File: config.mk
export PLATFORM = ihp-sg13g2
export DESIGN_NAME = cdc_result_sink
export DESIGN_NICKNAME = d
export VERILOG_FILES = /design/src/rtl/cdc_result_sink.sv
export SDC_FILE = /design/constraint.sdc
export NUM_CORES = 1
export LEC_CHECK = 0
export ABC_AREA = 1
export CORE_MARGIN = 20
export CORE_UTILIZATION = 50
export CTS_CLUSTER_SIZE = 8
export DETAILED_ROUTE_END_ITERATION = 10
export DONT_BUFFER_PORTS = 1
export PLACE_DENSITY = 0.68
export SLEW_MARGIN = 25
export SYNTH_ARGS = -nofsm -noshare
export SYNTH_HDL_FRONTEND = slang
export SYNTH_SLANG_ARGS = --single-unit
File: constraint.sdc
create_clock -name clk_2 -period 1.8 [get_ports clk_2]
set_clock_uncertainty 0.2 [all_clocks]
set_input_delay 0.45 -clock clk_2 [delete_from_list [all_inputs] [get_ports clk_2]]
set_output_delay 0.45 -clock clk_2 [all_outputs]
set_load 0.01 [all_outputs]
File: src/rtl/cdc_result_sink.sv
// Result sink for the clk_2 side of the CDC block: buffers result strobes, counts them per frame,
// and flags completion, overflow and stall. Optional checksum output when CDC_SINK_CHECKSUM_EN is defined.

// Generic FWFT FIFO with synchronous flush.
// Latency: a word pushed at edge N is visible on dout/!empty after edge N.
// Backpressure: push while full is accepted only if a pop happens in the same cycle, else ignored.
module sync_fifo #(
    parameter int W     = 8,
    parameter int DEPTH = 4
) (
    input  logic         clk,
    input  logic         arst_n,
    input  logic         flush,
    input  logic         push,
    input  logic         pop,
    input  logic [W-1:0] din,
    output logic         full,
    output logic         empty,
    output logic [W-1:0] dout
);
    localparam int AW = $clog2(DEPTH);
    localparam int CW = $clog2(DEPTH + 1);

    logic [W-1:0]  mem [DEPTH];
    logic [AW-1:0] wr_ptr;
    logic [AW-1:0] rd_ptr;
    logic [CW-1:0] cnt;
    logic          do_push;
    logic          do_pop;

    assign full    = (cnt == CW'(DEPTH));
    assign empty   = (cnt == '0);
    assign do_pop  = pop && !empty;
    assign do_push = push && (!full || do_pop);
    assign dout    = mem[rd_ptr];

    always_ff @(posedge clk) begin
        if (do_push && !flush) begin
            mem[wr_ptr] <= din;
        end
    end

    always_ff @(posedge clk or negedge arst_n) begin
        if (!arst_n) begin
            wr_ptr <= '0;
            rd_ptr <= '0;
            cnt    <= '0;
        end else if (flush) begin
            wr_ptr <= '0;
            rd_ptr <= '0;
            cnt    <= '0;
        end else begin
            if (do_push) wr_ptr <= wr_ptr + 1'b1;
            if (do_pop)  rd_ptr <= rd_ptr + 1'b1;
            if (do_push && !do_pop)      cnt <= cnt + 1'b1;
            else if (do_pop && !do_push) cnt <= cnt - 1'b1;
        end
    end
endmodule

// Frame collector: counts accepted results against exp_cnt, times out stalled frames.
// Latency: result visible on rd_* one cycle after out_valid; frame_done one cycle after last result.
// Backpressure: none toward the CDC; results arriving with the buffer full are dropped and flagged.
module cdc_result_sink #(
    parameter int DATA_W      = 8,
    parameter int DEPTH       = 4,
    parameter int TIMEOUT_CYC = 64
) (
    input  logic              clk_2,
    input  logic              rst_n,
    input  logic              out_valid,
    input  logic [DATA_W-1:0] out,
    input  logic              start,
    input  logic [3:0]        exp_cnt,
    input  logic              rd_ready,
    output logic              rd_valid,
    output logic [DATA_W-1:0] rd_data,
    output logic              frame_done,
    output logic              overflow,
`ifdef CDC_SINK_CHECKSUM_EN
    output logic [11:0]       checksum,
`endif
    output logic              timeout
);
    localparam int TW = $clog2(TIMEOUT_CYC + 1);
    localparam logic [TW-1:0] TIMER_LAST = TW'(TIMEOUT_CYC - 1);

    typedef enum logic [1:0] {
        IDLE    = 2'd0,
        COLLECT = 2'd1,
        DONE    = 2'd2,
        ERR     = 2'd3
    } state_t;

    state_t            state;
    state_t            state_nxt;
    logic [4:0]        exp_len;
    logic [4:0]        count;
    logic [4:0]        count_inc;
    logic [TW-1:0]     timer;
    logic              start_ok;
    logic              accept;
    logic              pop;
    logic              fifo_full;
    logic              fifo_empty;
    logic [DATA_W-1:0] fifo_dout;

    assign start_ok  = start && ((state == IDLE) || (state == ERR));
    assign accept    = (state == COLLECT) && out_valid;
    assign pop       = rd_valid && rd_ready;
    assign count_inc = count + 5'd1;

    sync_fifo #(
        .W     (DATA_W),
        .DEPTH (DEPTH)
    ) u_fifo (
        .clk    (clk_2),
        .arst_n (rst_n),
        .flush  (start_ok),
        .push   (accept),
        .pop    (pop),
        .din    (out),
        .full   (fifo_full),
        .empty  (fifo_empty),
        .dout   (fifo_dout)
    );

    // Stale RAM contents are masked so an empty buffer always presents zero.
    assign rd_valid   = !fifo_empty;
    assign rd_data    = fifo_empty ? '0 : fifo_dout;
    assign frame_done = (state == DONE);
    assign timeout    = (state == ERR);

    always_comb begin
        state_nxt = state;
        case (state)
            IDLE:    if (start_ok) state_nxt = COLLECT;
            COLLECT: begin
                if (accept && (count_inc == exp_len))            state_nxt = DONE;
                else if (!out_valid && (timer == TIMER_LAST))    state_nxt = ERR;
            end
            DONE:    state_nxt = IDLE;
            ERR:     if (start_ok) state_nxt = COLLECT;
            default: state_nxt = IDLE;
        endcase
    end

    always_ff @(posedge clk_2 or negedge rst_n) begin
        if (!rst_n) begin
            state    <= IDLE;
            exp_len  <= '0;
            count    <= '0;
            timer    <= '0;
            overflow <= 1'b0;
        end else begin
            state <= state_nxt;
            if (start_ok) begin
                // exp_cnt of zero encodes a 16-result frame.
                exp_len  <= {(exp_cnt == 4'd0), exp_cnt};
                count    <= '0;
                timer    <= '0;
                overflow <= 1'b0;
            end else if (state == COLLECT) begin
                if (accept) begin
                    count <= count_inc;
                    timer <= '0;
                    if (fifo_full && !pop) overflow <= 1'b1;
                end else begin
                    timer <= timer + 1'b1;
                end
            end
        end
    end

`ifdef CDC_SINK_CHECKSUM_EN
    // Dropped words still contribute, so the sum reflects what the CDC delivered.
    always_ff @(posedge clk_2 or negedge rst_n) begin
        if (!rst_n) begin
            checksum <= '0;
        end else if (start_ok) begin
            checksum <= '0;
        end else if (accept) begin
            checksum <= checksum + 12'(out);
        end
    end
`endif
endmodule

# Yosys cells after proc, flatten, opt, wreduce, memory -nomap -nowiden
# Memories as Yosys holds them, arrays and structs flattened.
# Index checks and enable logic that the tools add are counted.
# totals
register_bits	27
in_bits	17
n_memories	1
ramBits	32
# mem_list
name	words	width	rd	rd_ports_with_merged_regs	wr	line_no	rtl
u_fifo.mem	4	8	1	0	1	24	logic [W-1:0] mem [DEPTH];
# classes
mux	24
n_eq_ne	8
add_sub_neg	6
reduce_logical	33
# op_table
op	n
7-bit 2-to-1 mux	3
5-bit 2-to-1 mux	3
2-bit 2-to-1 mux	7
1-bit logical AND	11
2-bit nonzero test	5
3-bit 2-to-1 mux	3
8-bit 2-to-1 mux	1
7-bit by 1-bit adder with 7-bit output, second input constant	1
7-bit by 6-bit == test with 1-bit output, second input constant	1
1-bit zero test	7
1-bit 2-to-1 mux	6
2-bit case mux with 3 select lines	1
5-bit by 1-bit adder with 5-bit output, second input constant	1
5-bit == test	1
2-bit by 1-bit adder with 2-bit output, second input constant	2
2-bit == test, second input constant	2
4-bit zero test	1
2-bit AND reduction	2
3-bit by 1-bit adder with 3-bit output, second input constant	1
3-bit == test, second input constant	1
3-bit zero test	1
3-bit != test, second input constant	1
3-bit AND reduction	1
3-bit nonzero test	1
other kinds (6)	7

# Logic depth before layout (Yosys ltp)
# Gate-level depths: netlist of run 1.
# logic_depth
word_depth	11
depth_mapped	13
ltp_nobuf	12

# Modules after synthesis
# A second synthesis of run 1 with hierarchy kept.
# unflattened
hier_cells	369
area_unflattened_um2	5490.1
# by_module_without_submodules
mod	area_per_inst_um2	instances	cells_per_inst
sync_fifo	3407.1	1	218
cdc_result_sink	2082.9	1	151

# Least setup slack after synthesis of run 1
# Ideal clock, no wire load.
# synth_path
kind	input to register
from	input port out_valid
to	memory u_fifo.mem[1][0]
slack_ps	303
stages	8
arrival_time_ps	1171
path_cell_list	nand3_1 -> buf_4 -> a21oi_2 -> inv_2 -> nor2_2 -> nand2_2 -> buf_8 -> o21ai_1
# synth_between
elab_chain_cells	5
# synth_lines
item	line_no	rtl
start: declaration	71	input logic out_valid,
1-bit logical AND	109	assign accept = (state == COLLECT) && out_valid;
1-bit logical AND	34	assign do_push = push && (!full || do_pop);
1-bit logical AND	38	if (do_push && !flush) begin
1-bit 2-to-1 mux	38	
1-bit 2-to-1 mux (implied by the code)	39	mem[wr_ptr] <= din;
end: declaration	24	
# No other way between the ends.

# Final worst setup path of run 1
# layout_path
from	register u_fifo.rd_ptr[0]
to	output port rd_data[5]
# layout_between
elab_chain_cells	2
# layout_lines
item	line_no	rtl
start: declaration	26	logic [AW-1:0] rd_ptr;
start signal: assignment	54	if (do_pop) rd_ptr <= rd_ptr + 1'b1;
memory read 4 x 8 bit	--	
8-bit 2-to-1 mux	130	assign rd_data = fifo_empty ? '0 : fifo_dout;
end: declaration	77	output logic [DATA_W-1:0] rd_data,
# No other way between the ends.

==> run_results.csv, run 1 <==
group,metric,value,unit
outcome,status,"complete, but fails checks",
outcome,violations,"fanout limit",
synth,ys_ff_latch,59,
synth,synth_flop_cell,"dfrbpq_1",
die,nWellTaps,0,
critical_path,reg2reg_from,"state[0]",
critical_path,reg2reg_depth,5,
sta,worst_hold_slack,0.02133,ns
power_and_ir_drop,peakVddDrop,11350,µV
finish,final_cell_area,6165,µm²
route,drcViolationCount,0,
clock_tree,h-tree-depth,4,
critical_path,required,1.15,ns
synth,synth_cell_types,25,
sta,tightest_slew,0.2700,ns
synth,synth_warnings,1,
clock_tree,cts-root-buf,"buf_4",
finish,layout_commonest_cell,"nand2_1",
clock_tree,cts_tree,"built",
power_and_ir_drop,p_leak,0.2784,µW
sta,setup_viol,0,
sta,finalHoldViolations,0,
die,die_y,144.3,µm
sta,tns,0,ns
finish,area_delta_synth_final,13.34,%
sta,slew_violations,0,
die,die-width,144.3,µm
route,detail-route-antenna-nets,0,
synth,syn_area,5440,µm²
grt,track_usage,6.182,%
grt,antenna_found_initial,0,
route,dr_wl_metal4,126,µm
critical_path,criticalPathCategory,"reg2out",
worst_hold_path,min_path_type,"in2async",
critical_path,rr_endpoint,"u_fifo.mem[2][2]",
die,dieArea,20820,µm²
synth,ys_seq_area_share,53.14,%
clock_tree,clock_sinks,59,
sta,fanout_violations,1,
die,rows,26,
placement,hpwl,6757,µm
critical_path,critPathLaunch,"u_fifo.rd_ptr[0]",
synth,synthCells,374,
clock_tree,path_clk_slew,0.03,ns
clock_tree,hold_buffers,0,
clock_tree,clk_path_buf_depth,2,
job,max_cap_violations,0,
grt,grt_first_pass_wirelength,14490,µm
placement,io_buffers,0,
route,vias,2432,
synth,syn_area_per_cell,14.54,µm²
grt,grt_max_degree,28,
sta,slew-limit-headroom,89.23,%
finish,drive_gt1_share,10.09,%
route,first_pass_iters,4,
finish,final_cell_mix,"nand2_1, dfrbpq_1, inv_1",
sta,post-route-period-util,94.56,%
power_and_ir_drop,powerDensity,841.4,nW/µm²
route,metal3_length,3590,µm
die,core_region_area,10190,µm²
route,post_drt_wl_per_cell,20.65,µm
placement,gp_congestion,0.4951,
route,drt_iter0_markers,125,
grt,grt_overflow,0,
route,vias_per_cell,5.578,
placement,placed_cell_area,5688,µm²
die,start_util,53.38,%
clock_tree,clock_latency,0.33,ns
finish,fin_nets,450,
die,io-pin-count,29,
clock_tree,cts_buffers,17,
critical_path,worstSetupStartpointType,"register",
route,wl,9002,µm
critical_path,critical_path_arrival,1.05,ns
route,wl_metal2,5286,µm
sta,fmax,0.5875,GHz
critical_path,r2r_slack,0.25,ns
grt,grt_pass1_vias,2483,
critical_path,cp_max_fo,8,
finish,num_antenna_cells,0,
sta,fin_crit,1.702,ns
critical_path,endpoint_kind,"output port",
==> worst max-delay path by stage <==
stage | to | cells after the start
final | rd_data[5] | 5
after global routing | rd_data[7] | 5
after CTS | rd_data[1] | 5
after detailed placement | u_fifo.mem[2][2] | 5
after global placement | u_fifo.mem[2][2] | 5
after floorplan | u_fifo.mem[1][0] | 8
==> registers in the layout, indices dropped and copies added, names as in the netlist <==
signal         count
state              2
u_fifo.wr_ptr      2
u_fifo.rd_ptr      2
u_fifo.mem        32
exp_len            5
overflow           1
count              5
timer              7
u_fifo.cnt         3
==> worst max-delay path, stage by stage, from the launching register on <==
cell and delay [ns]:
dfrbpq_2 0.23, inv_2 0.08, buf_2 0.13, a21oi_1 0.09, o21ai_1 0.08, a21oi_2 0.11
==> layer usage <==
layer	track usage, %	vias up	part of all wire [%]
Metal3	8.805	30	40
Metal5	0	-	0
Metal4	0.06576	0	1.4
Metal1	-	1325	-
Metal2	16.88	1077	59
==> cells in the mapped netlist, types with 3 or more instances <==
cell type / number / area [µm²]
xnor2_1: 3 / 43.55
nor3_1: 8 / 72.58
nand2_2: 4 / 43.55
buf_1: 5 / 36.29
nand2b_1: 20 / 181.4
buf_2: 4 / 36.29
nand2_1: 77 / 558.8
inv_1: 52 / 283.0
a21oi_1: 28 / 254.0
nand3_1: 21 / 190.5
nor2_1: 23 / 166.9
o21ai_1: 52 / 471.7
dfrbpq_1: 59 / 2890
==> final cells by class <==
type                            count  area (µm²)
Sequential cell                    59        2892
Inverter                           56       321.1
Clock inverter                      5       27.22
Clock buffer                       17       391.9
Multi-Input combinational cell    246        2136
Tie cell                           32       232.2
Timing Repair Buffer               21       165.1
Fill cell                         557        4024
==> cells by family (layout without fill, tap and decap cells) <==
group	after synthesis	in the layout	synth area share, %
flops	59	59	53.14
buf+inv	68	99	8.172
compound gates	82	82	13.81
other cells	1	32	0.1334
simple gates	160	160	23.68
xor+xnor	4	4	1.067
==> power by group <==
group          total [µW]  switching, µW  internal [µW]
sequential           2730            212           2520
combinational        1400            870            526
clock                1060            385            677
==> metrics by stage <==
step / setup WS (ns) / power (µW) / std cells / util (%)
3_3_place_gp: 0.1328 / 4043 / 413 / 55.82
4_1_cts: 0.04435 / 5185 / 435 / 60.15
6_report: 0.09786 / 5187 / 436 / 60.51
2_1_floorplan: 0.3028 / 3734 / 405 / -
3_5_place_dp: 0.08540 / 4080 / 413 / 55.82
5_1_grt: -0.01086 / 5501 / 436 / 60.51
==> timing repair <==
item	4_1_cts	5_1_grt
setup buffers	0	1
resized for setup	6	8
endpoints found under the hold margin	0	0
setup endpoints to repair	8	8
pin swaps	0	3
(Power assumes the default switching activity.)
==> run 2, diff against run 1 <==
--- a/config.mk
+++ b/config.mk
@@ -11,6 +11,7 @@
 export CTS_CLUSTER_SIZE = 8
 export DETAILED_ROUTE_END_ITERATION = 10
 export DONT_BUFFER_PORTS = 1
+export GPL_TIMING_DRIVEN = 0
 export PLACE_DENSITY = 0.68
 export SLEW_MARGIN = 25
 export SYNTH_ARGS = -nofsm -noshare
==> run 2 against run 1 <==
The run still ends with fanout limit unresolved. Sequential share of layout area decreased by 1.8 points. Critical path depth up 2. Hold slack lost 0.0015 ns. Global-route usage up 0.23 points. Largest cell class unchanged.
==> run_results.csv, run 2 (synthesis results as in run 1) <==
group,metric,value,unit
critical_path,required,1.15,ns
grt,antenna_found_initial,0,
clock_tree,cts_buffers,17,
grt,grt_overflow,0,
finish,largest-register,"u_fifo.mem",
clock_tree,clock_sinks,59,
finish,area_delta_synth_final,17.75,%
die,dieArea,20820,µm²
critical_path,crit_chain,"buf_8, inv_8, buf_16, buf_16, nand2b_1, nand3_1, a21oi_2",
route,metal3_length,3690,µm
outcome,status,"complete, but fails checks",
critical_path,slowest_delay,0.20,ns
sta,fmax,0.5782,GHz
worst_hold_path,min_path_type,"in2async",
route,vias_per_cell,5.551,
finish,num_antenna_cells,0,
die,rows,26,
critical_path,cp_max_fo,8,
clock_tree,path_clk_slew,0.03,ns
critical_path,criticalPathCategory,"reg2out",
critical_path,r2r_slack,0.13,ns
finish,largestRegisters,"u_fifo.mem x32, timer x7",
critical_path,crit_family,"buffers and inverters",
die,io-pin-count,29,
sta,finalHoldViolations,0,
sta,slew_violations,0,
finish,drive_gt1_share,12.19,%
critical_path,rr_endpoint,"u_fifo.mem[1][3]",
power_and_ir_drop,p_int,3886,µW
route,drcViolationCount,0,
power_and_ir_drop,p_leak,0.2737,µW
route,first_pass_iters,6,
placement,dp_slack,-0.1355,ns
critical_path,cp_slowest_cell,"dfrbpq_2",
sta,post-route-period-util,96.08,%
route,drt_iter0_markers,172,
route,post_drt_wl_per_cell,21.56,µm
finish,instances_no_fill,443,
placement,gp_congestion,0.4949,
placement,dp.cells,417,
placement,io_buffers,0,
clock_tree,clk_path_buf_depth,2,
power_and_ir_drop,pwr-share-seq,50.2,%
power_and_ir_drop,swShare,28.24,%
clock_tree,h-tree-depth,4,
clock_tree,cts_tree,"built",
placement,placed_cell_area,5752,µm²
grt,track_usage,6.414,%
clock_tree,clock_latency,0.33,ns
die,nWellTaps,0,
sta,tns,0,ns
critical_path,cp_common_cell,"buf_16",
route,detail-route-antenna-nets,0,
power_and_ir_drop,p_switching,1529,µW
critical_path,worstSetupStartpointType,"register",
die,die-width,144.3,µm
grt,grt_pass1_vias,2447,
route,dr_wl_metal4,282,µm
finish,fin_nets,457,
critical_path,crit_buf_inv,4,
route,wl,9551,µm
clock_tree,cts-root-buf,"buf_4",
sta,tightest_slew,0.2925,ns
finish,layout_commonest_cell,"nand2_1",
sta,timing.final.ws_setup,0.07055,ns
sta,rsz0062_at_grt,"no",
finish,final_cell_area,6405,µm²
power_and_ir_drop,clkPwrFrac,19.5,%
critical_path,critical_path_arrival,1.08,ns
clock_tree,hold_buffers,0,
sta,fanout_violations,1,
sta,slew-limit-headroom,88.33,%
sta,worst_hold_slack,0.01982,ns
critical_path,reg2reg_depth,9,
grt,grt_max_degree,28,
route,vias,2459,
placement,hpwl,6975,µm
route,wl_metal2,5577,µm
die,core_region_area,10190,µm²
die,start_util,53.38,%
sta,fin_crit,1.729,ns
critical_path,reg2reg_from,"state[0]",
grt,grt_first_pass_wirelength,15010,µm
critical_path,endpoint_kind,"output port",
power_and_ir_drop,peakVddDrop,10110,µV
outcome,violations,"fanout limit",
finish,final_cell_mix,"nand2_1, dfrbpq_1, inv_1",
die,die_y,144.3,µm
power_and_ir_drop,powerDensity,845.5,nW/µm²
power_and_ir_drop,pwr-share-comb,30.3,%
sta,setup_viol,0,
finish,largest_reg_flops,32,
job,max_cap_violations,0,
[run 2: metal layers]
layer	global-route usage [%]	share of wire, %	vias to the layer above
Metal4	0.2850	3.0	0
Metal1	-	-	1344
Metal3	9.235	39	39
Metal2	17.16	58	1076
Metal5	0	0	-
[run 2: worst max path at each step]
stage / cells past startpoint / end / startpoint / slack, ns
after floorplan: 8 / u_fifo.mem[1][0] / out_valid / 0.30
after global placement: 6 / rd_data[0] / u_fifo.rd_ptr[0] / 0.008
after detailed placement: 8 / rd_data[0] / u_fifo.rd_ptr[0] / -0.14
after CTS: 5 / rd_data[0] / u_fifo.rd_ptr[1] / 0.007
after global routing: 6 / rd_data[6] / u_fifo.rd_ptr[1] / 0.007
final: 7 / rd_data[0] / u_fifo.rd_ptr[0] / 0.07
[run 2: final cells by class]
type,count,area [µm²]
Timing Repair Buffer,17,208.7
Tie cell,32,232.2
Fill cell,533,3785
Buffer,11,174.2
Inverter,56,337.5
Clock buffer,17,391.9
Sequential cell,59,2892
Clock inverter,5,27.22
Multi-Input combinational cell,246,2141
[run 2: repair_timing]
action / 4_1_cts / 5_1_grt
gates cloned: 0 / 0
resized for setup: 25 / 9
setup endpoints to repair: 8 / 8
setup buffers: 1 / 4
pin swaps: 4 / 3
[run 2: metrics by stage]
step | total power (µW) | utilization, %
global route | 5714 | 62.86
detailed placement | 4112 | 56.45
floorplan | 3734 | -
CTS | 5320 | 61.73
global placement | 4026 | 55.59
finish | 5415 | 62.86
[run 2: power by group through the flow]
stage | logic, µW | clock network (µW) | registers [µW]
2_1_floorplan | 1060 | 0 | 2670
3_3_place_gp | 1320 | 0 | 2710
3_5_place_dp | 1390 | 0 | 2720
4_1_cts | 1530 | 1080 | 2710
5_1_grt | 1820 | 1140 | 2760
6_report | 1640 | 1060 | 2720
[run 2: worst reg2reg max path: cells and delay by family, from the launching register on]
kind	cells	stage delay [ns]
AOI/OAI and AO/OA	2	0.28
and+or+nand+nor	3	0.38
buffers and inverters	4	0.45
DFF	1	0.24
==> run 3, diff against run 2 <==
--- a/config.mk
+++ b/config.mk
@@ -12,6 +12,7 @@
 export DETAILED_ROUTE_END_ITERATION = 10
 export DONT_BUFFER_PORTS = 1
 export GPL_TIMING_DRIVEN = 0
+export MAX_ROUTING_LAYER = Metal4
 export PLACE_DENSITY = 0.68
 export SLEW_MARGIN = 25
 export SYNTH_ARGS = -nofsm -noshare
==> run 3 against run 2 <==
The run still ends with fanout limit unresolved. Cell area unchanged. Sequential share of layout area unchanged. Critical endpoint unchanged. Flip-flop and latch count unchanged. Die area unchanged. First-iteration DRC count increased by 0.58%. Critical path type unchanged. Utilization unchanged. Non-clock buffer count unchanged. Combinational power about the same. Wire length increased by 0.15%.
==> run_results.csv, run 3 (synthesis results as in run 1) <==
group,metric,value,unit
route,vias_per_cell,5.567,
clock_tree,clk_path_buf_depth,2,
route,first_pass_iters,4,
finish,instances_no_fill,443,
finish,final-seq-area,2892,µm²
grt,grt_first_pass_wirelength,15040,µm
finish,final_cell_area,6405,µm²
die,core_region_area,10190,µm²
sta,fin_crit,1.724,ns
finish,area_delta_synth_final,17.75,%
route,post_drt_wl_per_cell,21.59,µm
placement,gp_congestion,0.6108,
clock_tree,h-tree-depth,4,
critical_path,cp_common_cell,"buf_16",
critical_path,cp_max_fo,8,
critical_path,crit_family,"buffers and inverters",
route,detail-route-antenna-nets,0,
critical_path,worstSetupStartpointType,"register",
outcome,violations,"fanout limit",
critical_path,criticalPathCategory,"reg2out",
die,nWellTaps,0,
sta,fmax,0.5799,GHz
critical_path,crit_cells,7,
clock_tree,hold_buffers,0,
grt,track_usage,8.921,%
finish,final_cell_mix,"nand2_1, dfrbpq_1, inv_1",
grt,grt_pass1_vias,2472,
finish,drive_gt1_share,12.19,%
die,dieArea,20820,µm²
route,wl,9565,µm
critical_path,required,1.15,ns
power_and_ir_drop,powerDensity,844.4,nW/µm²
critical_path,cp_slowest_cell,"dfrbpq_2",
sta,fanout_violations,1,
placement,dp.cells,417,
route,vias,2466,
critical_path,slowest_delay,0.20,ns
sta,finalHoldViolations,0,
sta,post-route-period-util,95.80,%
critical_path,endpoint_kind,"output port",
sta,setup_viol,0,
critical_path,crit_buf_inv,4,
finish,largestRegisters,"u_fifo.mem x32, timer x7",
power_and_ir_drop,peakVddDrop,10120,µV
finish,layout_commonest_cell,"nand2_1",
outcome,status,"complete, but fails checks",
placement,hpwl,6975,µm
critical_path,critical_path_arrival,1.07,ns
clock_tree,cts_buffers,17,
clock_tree,cts-root-buf,"buf_4",
grt,antenna_found_initial,0,
worst_hold_path,min_path_type,"in2async",
sta,tightest_slew,0.2941,ns
clock_tree,clock_sinks,59,
clock_tree,path_clk_slew,0.03,ns
die,die_y,144.3,µm
die,io-pin-count,29,
sta,slew-limit-headroom,88.27,%
sta,slew_violations,0,
power_and_ir_drop,p_leak,0.2737,µW
job,max_cap_violations,0,
sta,rsz0062_at_grt,"no",
finish,fillCellCount,533,
route,drcViolationCount,0,
finish,num_antenna_cells,0,
clock_tree,cts_tree,"built",
finish,largest_reg_flops,32,
placement,placed_cell_area,5752,µm²
placement,io_buffers,0,
clock_tree,clock_latency,0.33,ns
grt,grt_overflow,0,
sta,worst_hold_slack,0.01802,ns
finish,multi_input_area,2141,µm²
grt,grt_max_degree,28,
route,drt_iter0_markers,173,
critical_path,crit_chain,"buf_8, inv_8, buf_16, buf_16, nand2b_1, nand3_1, a21oi_2",
die,die-width,144.3,µm
critical_path,reg2reg_depth,9,
die,start_util,53.38,%
die,rows,26,
finish,fin_nets,457,
finish,largest-register,"u_fifo.mem",
## run 3: final timing paths
kind	start	to	slack, ns
max	u_fifo.rd_ptr[0]	rd_data[0]	0.08
min	rst_n	exp_len[2]	0.02
max reg2reg	state[0]	u_fifo.mem[3][2]	0.14
min reg2reg	u_fifo.mem[2][4]	u_fifo.mem[2][4]	0.09
max in group asynchronous	rst_n	u_fifo.wr_ptr[1]	1.35
min in group clk_2	exp_cnt[3]	exp_len[3]	0.05
## run 3: area by class of cell
type / count / share of cell area (%)
Buffer: 11 / 2.720
Clock buffer: 17 / 6.119
Clock inverter: 5 / 0.4249
Inverter: 56 / 5.269
Multi-Input combinational cell: 246 / 33.43
Sequential cell: 59 / 45.16
Tie cell: 32 / 3.626
Timing Repair Buffer: 17 / 3.258
## run 3: timing repair
item | in CTS | in global routing
pin swaps | 4 | 3
setup endpoints to repair | 8 | 8
setup buffers | 1 | 4
cloned | 0 | 0
resized for setup | 25 | 9
## run 3: per-stage QoR
stage	utilization (%)	setup slack, ns	setup TNS (ns)	total power [µW]
after global placement	55.59	0.007967	0	4026
after floorplan	-	0.3028	0	3734
after detailed placement	56.45	-0.1355	-1.069	4112
after CTS	61.73	0.007263	0	5320
final	62.86	0.07565	0	5408
after global routing	62.86	0.006234	0	5715
## run 3: layer usage
metal / wire [µm] / vias to the layer above / global-route usage [%]
Metal1: - / 1346 / -
Metal2: 5540 / 1067 / 17.12
Metal3: 3694 / 53 / 9.252
Metal4: 330 / 0 / 0.2850
Metal5: 0 / - / -
## run 3: where the power goes
| group | internal [µW] | switching (µW) |
|---|---|---|
| Sequential | 2520 | 201 |
| Combinational | 693 | 943 |
| Clock | 676 | 379 |
